**src/rtl/lsu_mem_port.sv**
```systemverilog
// lsu_mem_port: in-order load/store queue driving a req/ack data-memory port.
// Define LSU_FWD_EN to enable store-to-load forwarding at push time.
module lsu_mem_port #(
  parameter int DEPTH = 4,
  parameter int TAG_W = 6
) (
  input  logic             clk,
  input  logic             rst_n,
  input  logic             in_valid,
  output logic             in_ready,
  input  logic [15:0]      in_addr,
  input  logic             in_is_st,
  input  logic [15:0]      in_wdata,
  input  logic [TAG_W-1:0] in_tag,
  output logic             mem_req,
  output logic             mem_we,
  output logic [15:0]      mem_addr,
  output logic [15:0]      mem_wdata,
  input  logic             mem_ack,
  input  logic [15:0]      mem_rdata,
  output logic             ld_valid,
  output logic [TAG_W-1:0] ld_tag,
  output logic [15:0]      ld_data
);
  localparam int PW = $clog2(DEPTH);
  localparam int CW = PW + 1;
  typedef enum logic {IDLE, REQ} state_t;
  state_t state, state_n;
  logic [15:0] q_addr [DEPTH];
  logic [15:0] q_wdata [DEPTH];
  logic [15:0] q_fdata [DEPTH];
  logic [TAG_W-1:0] q_tag [DEPTH];
  logic q_st [DEPTH];
  logic q_fwd [DEPTH];
  logic [PW-1:0] head, tail, nxt, idx;
  logic [CW-1:0] count, count_n;
  logic push, pop, issue, hit;
  logic [15:0] hit_data;
  assign push = in_valid & in_ready;
  assign nxt = head + 1'b1;
  assign count_n = count + CW'(push) - CW'(pop);
`ifdef LSU_FWD_EN
  // Later queue positions are younger, so the last match wins.
  always_comb begin
    hit = 1'b0;
    hit_data = '0;
    for (int i = 0; i < DEPTH; i++) begin
      if (CW'(i) < count && q_st[head + PW'(i)] && q_addr[head + PW'(i)] == in_addr) begin
        hit = 1'b1;
        hit_data = q_wdata[head + PW'(i)];
      end
    end
  end
`else
  assign hit = 1'b0;
  assign hit_data = '0;
`endif
  // A forwarded head is retired from IDLE without touching memory.
  always_comb begin
    state_n = state;
    pop = 1'b0;
    issue = 1'b0;
    idx = head;
    if (state == IDLE) begin
      if (count != '0) begin
        pop = q_fwd[head];
        issue = !q_fwd[head];
        state_n = q_fwd[head] ? IDLE : REQ;
      end
    end else if (mem_ack) begin
      pop = 1'b1;
      idx = nxt;
      issue = (count > CW'(1)) && !q_fwd[nxt];
      state_n = issue ? REQ : IDLE;
    end
  end
  always_ff @(posedge clk or negedge rst_n) begin
    if (!rst_n) begin
      state <= IDLE;
      head <= '0;
      tail <= '0;
      count <= '0;
      in_ready <= 1'b1;
      mem_req <= 1'b0;
      mem_we <= 1'b0;
      mem_addr <= '0;
      mem_wdata <= '0;
      ld_valid <= 1'b0;
      ld_tag <= '0;
      ld_data <= '0;
    end else begin
      state <= state_n;
      count <= count_n;
      in_ready <= count_n < CW'(DEPTH);
      if (push) tail <= tail + 1'b1;
      if (pop) head <= nxt;
      mem_req <= state_n == REQ;
      if (issue) begin
        mem_we <= q_st[idx];
        mem_addr <= q_addr[idx];
        mem_wdata <= q_wdata[idx];
      end
      ld_valid <= pop & !q_st[head];
      if (pop & !q_st[head]) begin
        ld_tag <= q_tag[head];
        ld_data <= state == IDLE ? q_fdata[head] : mem_rdata;
      end
    end
  end
  always_ff @(posedge clk) begin
    if (push) begin
      q_addr[tail] <= in_addr;
      q_wdata[tail] <= in_wdata;
      q_tag[tail] <= in_tag;
      q_st[tail] <= in_is_st;
      q_fwd[tail] <= hit & !in_is_st;
      q_fdata[tail] <= hit_data;
    end
  end
endmodule

```
**config.mk**
```make
export PLATFORM = ihp-sg13g2
export DESIGN_NAME = lsu_mem_port
export DESIGN_NICKNAME = d
export VERILOG_FILES = /design/src/rtl/lsu_mem_port.sv
export SDC_FILE = /design/constraint.sdc
export NUM_CORES = 1
export LEC_CHECK = 0
export BUFFER_PORTS_ARGS = -buffer_cell sg13g2_buf_2
export CAP_MARGIN = 20
export CORE_ASPECT_RATIO = 0.5
export CORE_UTILIZATION = 55
export CTS_BUF_LIST = sg13g2_buf_2 sg13g2_buf_4 sg13g2_buf_8
export DETAILED_ROUTE_END_ITERATION = 7
export PLACE_DENSITY = 0.79
export SYNTH_ARGS = -nofsm -noshare
export SYNTH_HDL_FRONTEND = slang
export SYNTH_SLANG_ARGS = --single-unit
```
**constraint.sdc**
```tcl
create_clock -name clk -period 1.35 [get_ports clk]
set_clock_uncertainty 0.1 [all_clocks]
set_input_delay 0.135 -clock clk [delete_from_list [all_inputs] [get_ports clk]]
set_output_delay 0.135 -clock clk [all_outputs]
set_load 0.005 [all_outputs]
```
==> flow_summary.yaml, run 1 <==
status:
  status: "finished, final reports clean"
logic_synthesis:
  ys_ff_latch: 221
  synthesis.area_um2: 19900
  synth_warnings: 1
  ys_types: 30
  ys_seq_area_share_pct: 54.5
  synth_area_per_cell_um2: 22.5
  netlist_instances: 882
floorplan:
  dieArea_um2: 51500
  start_util_pct: 56.0
  ios: 117
  die_h_um: 169
  rows: 35
  tap_cells: 0
  dieWidth_um: 304
  core_um2: 35500
placement:
  portBuffers: 116
  hpwl_mm: 27.1
  gp_congestion: 0.459
  place_ws_ps: -21.7
cts:
  clk_latency_ps: 270
  clkTransAtPathRegs_ps: 40
  numCtsBuffers: 33
  cts_root_buffer: "buf_8"
  cts_tree: "done"
  cts_max_level: 2
  cts_sinks: 221
  clk_path_buf_depth: 3
route:
  drtIter0Drc: 477
  wirelength_mm: 38.1
  route.detailed.drc: 0
  via_count: 7993
  vias_per_cell: 6.12
  drtPass1Iterations: 4
  routedWlPerCell_um: 29.2
  ant_nets: 0
sta:
  setup_viol: 0
  hold_viol_final: 0
  worstMarginPinSlew_ps: 321
  finalCritPeriodShare_pct: 96.2
  drv_fanout: 0
  timing.slew.headroom_pct: 87.2
  rsz0062_at_grt: "yes"
  fmax_mhz: 770
  tns_ps: 0
  setup_ws_ps: 51.9
  finalMaxSlewViolations: 0
  period_minus_slack_ps: 1300
global_routing:
  grt_pass1_wl_mm: 59.2
  grt_usage_pct: 9.57
  grt_pass1_vias: 8301
  antenna_found_initial: 0
  gr-total-overflow: 0
  grt_max_degree: 9
power:
  peakVddDrop_mv: 16.7
  p_int_mw: 20.7
  combPwrFrac_pct: 33.2
  pwr-share-seq_pct: 54.3
  p_per_area_nw_per_um2: 1140
  p_sw_mw: 7.01
  total_power_mw: 27.7
  p_clk_share_pct: 12.5
  swShare_pct: 25.3
  leakagePower_nw: 897
setup_path:
  crit_slowest_cell: "dfrbpq_1"
  crit_arrival_ps: 1340
  worstPathMaxFanout: 8
  worst_path_most_repeated_cell: "buf_2"
  end_kind: "flop"
  path_class: "reg2reg"
  path_cells: "buf_2, buf_2, buf_1, mux2_1, a221oi_1, a22oi_1"
  required_ps: 1390
  start_kind: "flop"
  cpPeakStageDelay_ps: 200
  reg2reg_depth: 6
finish:
  final_core_util_pct: 68.4
  final_common_cell: "mux2_1"
  area_delta_synth_final_pct: 22.2
  diodes: 0
  final_cell_mix: "mux2_1 (237), dfrbpq_1 (221), tiehi (156)"
  final_nets: 1366
  drive_gt1_share_pct: 19.4
min_path:
  hold_depth: 3
  hold_class: "in2reg"
job:
  drv_cap: 0
-- kinds of logic after synthesis --
| family | after synthesis | synth area share [%] |
|---|---|---|
| AO/OA/AOI/OAI | 165 | 8.91 |
| multiplexers | 262 | 24.8 |
| other | 1 | 0.0365 |
| flip-flops | 221 | 54.5 |
| buffers and inverters | 120 | 6.56 |
| XOR/XNOR | 9 | 0.658 |
| AND/OR/NAND/NOR | 104 | 4.56 |
-- final timing paths --
check	from	slack, ps	endpoint
worst min register to register	mem_wdata[0]$_DFFE_PN0P_	200	mem_wdata[0]$_DFFE_PN0P_
min in group asynchronous	rst_n	120	tail[0]$_DFFE_PN0P_
max in group asynchronous	rst_n	760	ld_data[6]$_DFFE_PN0P_
worst min-delay path	in_valid	50	tail[0]$_DFFE_PN0P_
worst max register to register	head[1]$_DFFE_PN0P_	50	mem_addr[13]$_DFFE_PN0P_
worst max-delay path	head[1]$_DFFE_PN0P_	50	mem_addr[13]$_DFFE_PN0P_
-- cell usage after synthesis --
cell        n  area, µm²
mux2_1    237       4300
dfrbpq_1  221      10800
a21oi_1    63        572
inv_1      48        261
a221oi_1   33        479
nand2b_1   33        299
a22oi_1    32        347
nand2_1    31        225
o21ai_1    27        245
buf_2      26        236
buf_8      19        448
buf_1      18        131
mux2_2     18        359
nand3_1    17        154
a21o_1     10        127
mux4_1      7        267
xnor2_1     7        102
and2_1      6       54.4
nor2_1      6       43.5
buf_4       5       72.6
nor2_2      4       43.5
buf_16      3        136
nand2_2     2       21.8
nor3_2      2       32.7
xor2_1      2       29.0
inv_8       1       18.1
nor2b_1     1       9.07
nor2b_2     1       12.7
nor3_1      1       9.07
tiehi       1       7.26
-- what timing repair did --
item | CTS | global route
setup buffers | 0 | 2
endpoints found under the hold margin | 170 | 0
hold buffers | 55 | 0
pin swaps | 0 | 1
setup endpoints to repair | 1 | 33
gates resized for setup | 1 | 14
-- cell type report --
type	instances	area (µm²)
fill	1534	11200
sequential	221	10800
inverter	49	279
tie	156	1130
clock buffer	34	802
multi-input combinational	540	7730
timing repair buffer	306	3500
-- worst max-delay path: cells and delay by family (launching register included) --
| family | cells | cell delay, ps |
|---|---|---|
| flops | 1 | 200 |
| mux | 1 | 180 |
| buf+inv | 3 | 430 |
| compound gates | 2 | 260 |
-- metrics by stage --
stage,std cells,hold slack (ps),instance area (µm²)
floorplan,1037,132,21000
global placement,1215,188,22500
finish,1306,51.8,24300
CTS,1304,37.4,24200
global route,1306,31.2,24300
detailed placement,1215,188,22500
-- power groups by stage --
stage / Clock, mW / Sequential (mW) / Combinational, mW
after floorplan: 0 / 14.5 / 6.60
after global placement: 0 / 15.0 / 8.50
after detailed placement: 0 / 15.1 / 8.84
after CTS: 3.49 / 15.0 / 9.00
after global routing: 3.75 / 15.3 / 10.0
final: 3.48 / 15.1 / 9.20
-- per-layer routing --
metal	track usage [%]	up-vias	routed length (µm)
Metal2	25.3	3695	21400
Metal4	0.401	0	1390
Metal1	-	4050	-
Metal5	0	-	0
Metal3	14.0	248	15300
-- flip-flops by register name (all words and copies together) (netlist names) --
signal     cells
count          3
in_ready       1
mem_addr      16
ld_valid       1
q_addr        64
mem_we         1
state          1
ld_data       16
head           2
mem_wdata     16
q_tag         24
tail           2
ld_tag         6
q_wdata       64
q_st           4
No activity file was read; power rests on OpenSTA's default activity.
==> run 2, diff against run 1 <==
--- a/config.mk
+++ b/config.mk
@@ -5,13 +5,15 @@
 export SDC_FILE = /design/constraint.sdc
 export NUM_CORES = 1
 export LEC_CHECK = 0
+export ABC_AREA = 1
 export BUFFER_PORTS_ARGS = -buffer_cell sg13g2_buf_2
 export CAP_MARGIN = 20
 export CORE_ASPECT_RATIO = 0.5
 export CORE_UTILIZATION = 55
 export CTS_BUF_LIST = sg13g2_buf_2 sg13g2_buf_4 sg13g2_buf_8
 export DETAILED_ROUTE_END_ITERATION = 7
-export PLACE_DENSITY = 0.79
+export PLACE_DENSITY = 0.8
+export SKIP_CTS_REPAIR_TIMING = 1
 export SYNTH_ARGS = -nofsm -noshare
 export SYNTH_HDL_FRONTEND = slang
 export SYNTH_SLANG_ARGS = --single-unit
==> run 2 against run 1 <==
Hold slack lost 41 ps. Total power shrank 8.8%. Combinational power shrank 16%. Sequential cell count is the same. First-iteration DRC count shrank 30%. Via count grew 5.1%. Sequential power shrank 7%. Sequential share of layout area grew 3.3 points. Setup slack gained 4.5 ps. Critical path type unchanged. Largest cell class unchanged. Largest power group unchanged. Highest routed layer unchanged.
==> flow_summary.yaml, run 2 <==
status:
  status: "finished, final reports clean"
placement:
  dpl.cell_count: 1449
  place_ws_ps: -163
  gp_congestion: 0.477
  portBuffers: 116
  hpwl_mm: 26.7
cts:
  cts_tree: "done"
  clkTransAtPathRegs_ps: 30
  cts_max_level: 2
  clk_path_buf_depth: 3
  clk_latency_ps: 270
  cts_root_buffer: "buf_8"
  cts_sinks: 221
  numCtsBuffers: 33
floorplan:
  start_util_pct: 56.4
  ios: 117
  core_um2: 33700
  die_h_um: 166
  dieWidth_um: 298
  tap_cells: 0
  dieArea_um2: 49500
  rows: 34
route:
  wirelength_mm: 35.2
  drtPass1Iterations: 4
  drtIter0Drc: 335
  routedWlPerCell_um: 23.2
  route.detailed.drc: 0
  ant_nets: 0
  via_count: 8398
  vias_per_cell: 5.54
setup_path:
  path_cells: "buf_8, inv_8, nand3_1, buf_2, nand2_1, buf_8, buf_16, nand2_1, nand3_1, nand3_1, nand2_2"
  crit_arrival_ps: 1340
  cpPeakStageDelay_ps: 210
  start_kind: "flop"
  required_ps: 1390
  path_class: "reg2reg"
  worst_path_most_repeated_cell: "nand3_1"
  crit_slowest_cell: "dfrbpq_2"
  worstPathMaxFanout: 8
  end_kind: "flop"
global_routing:
  grt_pass1_wl_mm: 54.6
  antenna_found_initial: 0
  grt_pass1_vias: 8342
  grt_max_degree: 9
  gr-total-overflow: 0
  grt_usage_pct: 8.92
logic_synthesis:
  synthFlopType: "dfrbpq_1"
  synth.most_common_cell: "nand2_1"
  synth_warnings: 1
  synth_top_cell_by_area: "dfrbpq_1"
  synth_common_cells: "nand2_1 (292), dfrbpq_1 (221), o21ai_1 (199)"
  netlist_instances: 1113
  ys_ff_latch: 221
  synthesis.area_um2: 19000
  ys_seq_area_share_pct: 57.0
  synth_area_per_cell_um2: 17.1
  synthTopCellsByArea: "dfrbpq_1 (57%), nand2_1 (11%), o21ai_1 (9.5%)"
  ys_types: 21
  synth_top_area_share_pct: 57.0
sta:
  period_minus_slack_ps: 1290
  worstMarginPinSlew_ps: 229
  finalCritPeriodShare_pct: 95.8
  finalMaxSlewViolations: 0
  setup_viol: 0
  timing.hold.ws_ps: 10.8
  drv_fanout: 0
  tns_ps: 0
  rsz0062_at_grt: "yes"
  timing.slew.headroom_pct: 90.8
  fmax_mhz: 773
  hold_viol_final: 0
  setup_ws_ps: 56.4
power:
  total_power_mw: 25.3
  p_per_area_nw_per_um2: 1120
  leakagePower_nw: 855
  combPwrFrac_pct: 30.6
  p_clk_share_pct: 13.4
  p_int_mw: 18.4
  swShare_pct: 27.2
  peakVddDrop_mv: 21.2
  pwr-share-seq_pct: 56.0
  p_sw_mw: 6.87
min_path:
  hold_class: "in2reg"
finish:
  fillCellCount: 1536
  final_common_cell: "nand2_1"
  final_nets: 1576
  area_delta_synth_final_pct: 19.1
  reg_top3: "q_addr x64, q_wdata x64, q_tag x24"
  diodes: 0
  final_cell_mix: "nand2_1 (289), dfrbpq_1 (218), o21ai_1 (199)"
  multi_input_area_um2: 6250
  fin_cells: 1516
  seq_area_um2: 10800
  drive_gt1_share_pct: 19.9
job:
  drv_cap: 0
==> run 2: cell type report <==
class	instances	share of cell area (%)
multi-input cells	727	27.6
repair buffers	291	13.8
clock buffers	34	3.54
inverters	87	2.20
tie cells	156	5.00
flip-flops and latches	221	47.9
==> run 2: worst max-delay path: cells and delay by family, from the launching register on <==
family | cells | cell delay [ps]
flops | 1 | 210
buf+inv | 5 | 410
simple gates | 6 | 460
==> run 2: power by group through the flow <==
| stage | logic [mW] | registers [mW] | clock network, mW |
|---|---|---|---|
| floorplan | 5.72 | 13.9 | 0 |
| detailed placement | 7.32 | 14.2 | 0 |
| finish | 7.73 | 14.1 | 3.40 |
| CTS | 7.36 | 14.1 | 3.44 |
| global placement | 6.95 | 14.1 | 0 |
| global route | 8.63 | 14.4 | 3.70 |
==> run 2: layer usage <==
metal   up-vias  global-route usage, %  wire (µm)
Metal3      191                   13.7      14600
Metal2     3782                   22.9      19600
Metal1     4425                      -          -
Metal4        0                  0.104       1040
Metal5        -                      0          0
==> run 2: cells by family after synthesis <==
group                     after synthesis  synth area share [%]
AOI/OAI and AO/OA                     208                  9.94
xor gates and xnor gates                8                 0.612
buffers and inverters                 164                  10.1
DFF                                   221                  57.0
other                                   1                0.0382
and+or+nand+nor                       511                  22.3
==> run 2: stage by stage <==
| stage | area [µm²] | util, % |
|---|---|---|
| 6_report | 22600 | 67.2 |
| 5_1_grt | 22600 | 67.2 |
| 4_1_cts | 22000 | 65.2 |
| 3_5_place_dp | 21200 | 62.9 |
| 3_3_place_gp | 21200 | 62.8 |
| 2_1_floorplan | 20100 | - |
==> run 2: final timing paths <==
| path | from | end | slack [ps] | cells past startpoint |
|---|---|---|---|---|
| min in group asynchronous | rst_n | count[0]$_DFF_PN0_ | 60 | 1 |
| min reg2reg | q_wdata[1][4]$_DFFE_PP_ | q_wdata[1][4]$_DFFE_PP_ | 190 | 2 |
| max reg2reg | head[0]$_DFFE_PN0P_ | mem_wdata[9]$_DFFE_PN0P_ | 60 | 11 |
| min | in_wdata[5] | q_wdata[1][5]$_DFFE_PP_ | 10 | 3 |
| max | head[0]$_DFFE_PN0P_ | mem_wdata[9]$_DFFE_PN0P_ | 60 | 11 |
| max in group asynchronous | rst_n | ld_data[2]$_DFFE_PN0P_ | 640 | 3 |
==> run 3, diff against run 2 <==
--- a/config.mk
+++ b/config.mk
@@ -9,10 +9,11 @@
 export BUFFER_PORTS_ARGS = -buffer_cell sg13g2_buf_2
 export CAP_MARGIN = 20
 export CORE_ASPECT_RATIO = 0.5
-export CORE_UTILIZATION = 55
+export CORE_UTILIZATION = 60
 export CTS_BUF_LIST = sg13g2_buf_2 sg13g2_buf_4 sg13g2_buf_8
 export DETAILED_ROUTE_END_ITERATION = 7
-export PLACE_DENSITY = 0.8
+export PLACE_DENSITY = 0.86
+export RECOVER_POWER = 50
 export SKIP_CTS_REPAIR_TIMING = 1
 export SYNTH_ARGS = -nofsm -noshare
 export SYNTH_HDL_FRONTEND = slang
==> run 3 against run 2 <==
The run now ends with hold timing unresolved. Setup slack better by 19 ps. Register-to-register slack improved by 20 ps. Sequential cell count unchanged. Sequential share of layout area increased by 1.1 points. Critical path depth shrank 2. Global-route usage grew 1.1 points. Routed wire length grew 3.2%. Sequential power about the same. Design area is 2.3% lower. Final cell count is 1.2% lower. Combinational power fell by 6.5%. Largest power group unchanged. Highest routed layer is now Metal5.
==> flow_summary.yaml, run 3 (synthesis gave the netlist of run 2 again) <==
status:
  status: "complete, but fails checks"
  violations: "hold timing"
sta:
  setup_ws_ps: 75.1
  timing.hold.ws_ps: -0.371
  worstMarginPinSlew_ps: 260
  fmax_mhz: 784
  finalMaxSlewViolations: 0
  drv_fanout: 0
  setup_viol: 0
  tns_ps: 0
  hold_viol_final: 1
  period_minus_slack_ps: 1270
  finalCritPeriodShare_pct: 94.4
  timing.slew.headroom_pct: 89.6
floorplan:
  tap_cells: 0
  die_h_um: 161
  rows: 32
  ios: 117
  dieWidth_um: 287
  core_um2: 30400
  dieArea_um2: 46100
  start_util_pct: 62.5
global_routing:
  grt_usage_pct: 10.0
  grt_pass1_wl_mm: 56.6
  grt_pass1_vias: 8553
  antenna_found_initial: 0
  grt_max_degree: 9
  gr-total-overflow: 0
cts:
  clk_latency_ps: 270
  numCtsBuffers: 33
  cts_tree: "done"
  cts_sinks: 221
  clkTransAtPathRegs_ps: 30
  cts_root_buffer: "buf_8"
  clk_path_buf_depth: 3
  cts_max_level: 2
route:
  drtIter0Drc: 528
  routedWlPerCell_um: 24.2
  wirelength_mm: 36.3
  via_count: 8565
  vias_per_cell: 5.72
  route.detailed.drc: 0
  drtPass1Iterations: 4
  ant_nets: 0
finish:
  final_cell_mix: "nand2_1 (291), dfrbpq_1 (218), o21ai_1 (199)"
  reg_top3: "q_addr x64, q_wdata x64, q_tag x24"
  fin_cells: 1498
  fillCellCount: 1311
  final_common_cell: "nand2_1"
  final_nets: 1558
  multi_input_area_um2: 6250
  drive_gt1_share_pct: 15.4
  seq_area_um2: 10800
  area_delta_synth_final_pct: 16.4
  final_core_util_pct: 72.8
  diodes: 0
placement:
  hpwl_mm: 27.4
  dpl.cell_count: 1442
  place_ws_ps: -135
  gp_congestion: 0.465
  portBuffers: 116
setup_path:
  required_ps: 1400
  end_kind: "flop"
  worstPathMaxFanout: 7
  start_kind: "flop"
  path_class: "reg2reg"
  crit_arrival_ps: 1330
power:
  peakVddDrop_mv: 20.6
  leakagePower_nw: 670
  p_per_area_nw_per_um2: 1120
job:
  drv_cap: 0
min_path:
  hold_class: "in2reg"
[run 3: cell types whose count changed in the layout (fill, tap and decap cells not counted), sizes merged]
cell and delta:
dlygate4sd3 -6, buf -12
[run 3: through the flow]
step	power [mW]	instance area (µm²)
5_1_grt	26.1	22100
3_3_place_gp	20.8	21000
6_report	24.8	22100
2_1_floorplan	19.6	20100
3_5_place_dp	21.2	21000
4_1_cts	24.7	21800
[run 3: power by group]
group | switching [mW] | internal (mW)
registers | 1.12 | 13.0
logic | 4.24 | 2.99
clock network | 1.55 | 1.86
total | 6.91 | 17.9
[run 3: path summary, 6_finish.rpt]
path / cells past startpoint / startpoint / slack, ps / endpoint
worst max register to register: 9 / head[0]$_DFFE_PN0P_ / 80 / mem_wdata[12]$_DFFE_PN0P_
worst min register to register: 2 / q_wdata[2][4]$_DFFE_PP_ / 190 / q_wdata[2][4]$_DFFE_PP_
worst max-delay path: 9 / head[0]$_DFFE_PN0P_ / 80 / mem_wdata[12]$_DFFE_PN0P_
worst min-delay path: 3 / in_wdata[12] / -0.4 / q_wdata[3][12]$_DFFE_PP_
max in group asynchronous: 3 / rst_n / 450 / mem_wdata[13]$_DFFE_PN0P_
min in group asynchronous: 2 / rst_n / 320 / mem_addr[9]$_DFFE_PN0P_
[run 3: final cells by class]
type / instances / share of cell area, %
Sequential cell: 221 / 49.0
Inverter: 87 / 2.27
Clock buffer: 34 / 3.63
Tie cell: 156 / 5.12
Multi-Input combinational cell: 727 / 28.3
Timing Repair Buffer: 273 / 11.7
[run 3: worst max-delay path: stages, from the launching register on]
cell and delay (ps):
dfrbpq_2 230, nand3_1 130, buf_4 120, nand2_2 30
nand2_2 80, buf_4 120, buf_2 120, nand3_1 80
nand3_1 110, nand2_2 40
[run 3: layer usage]
| metal | track usage, % | up-vias | wire, µm |
|---|---|---|---|
| Metal1 | - | 4382 | - |
| Metal5 | 0 | - | 14 |
| Metal3 | 15.5 | 263 | 15200 |
| Metal4 | 0.131 | 2 | 1460 |
| Metal2 | 25.5 | 3918 | 19700 |
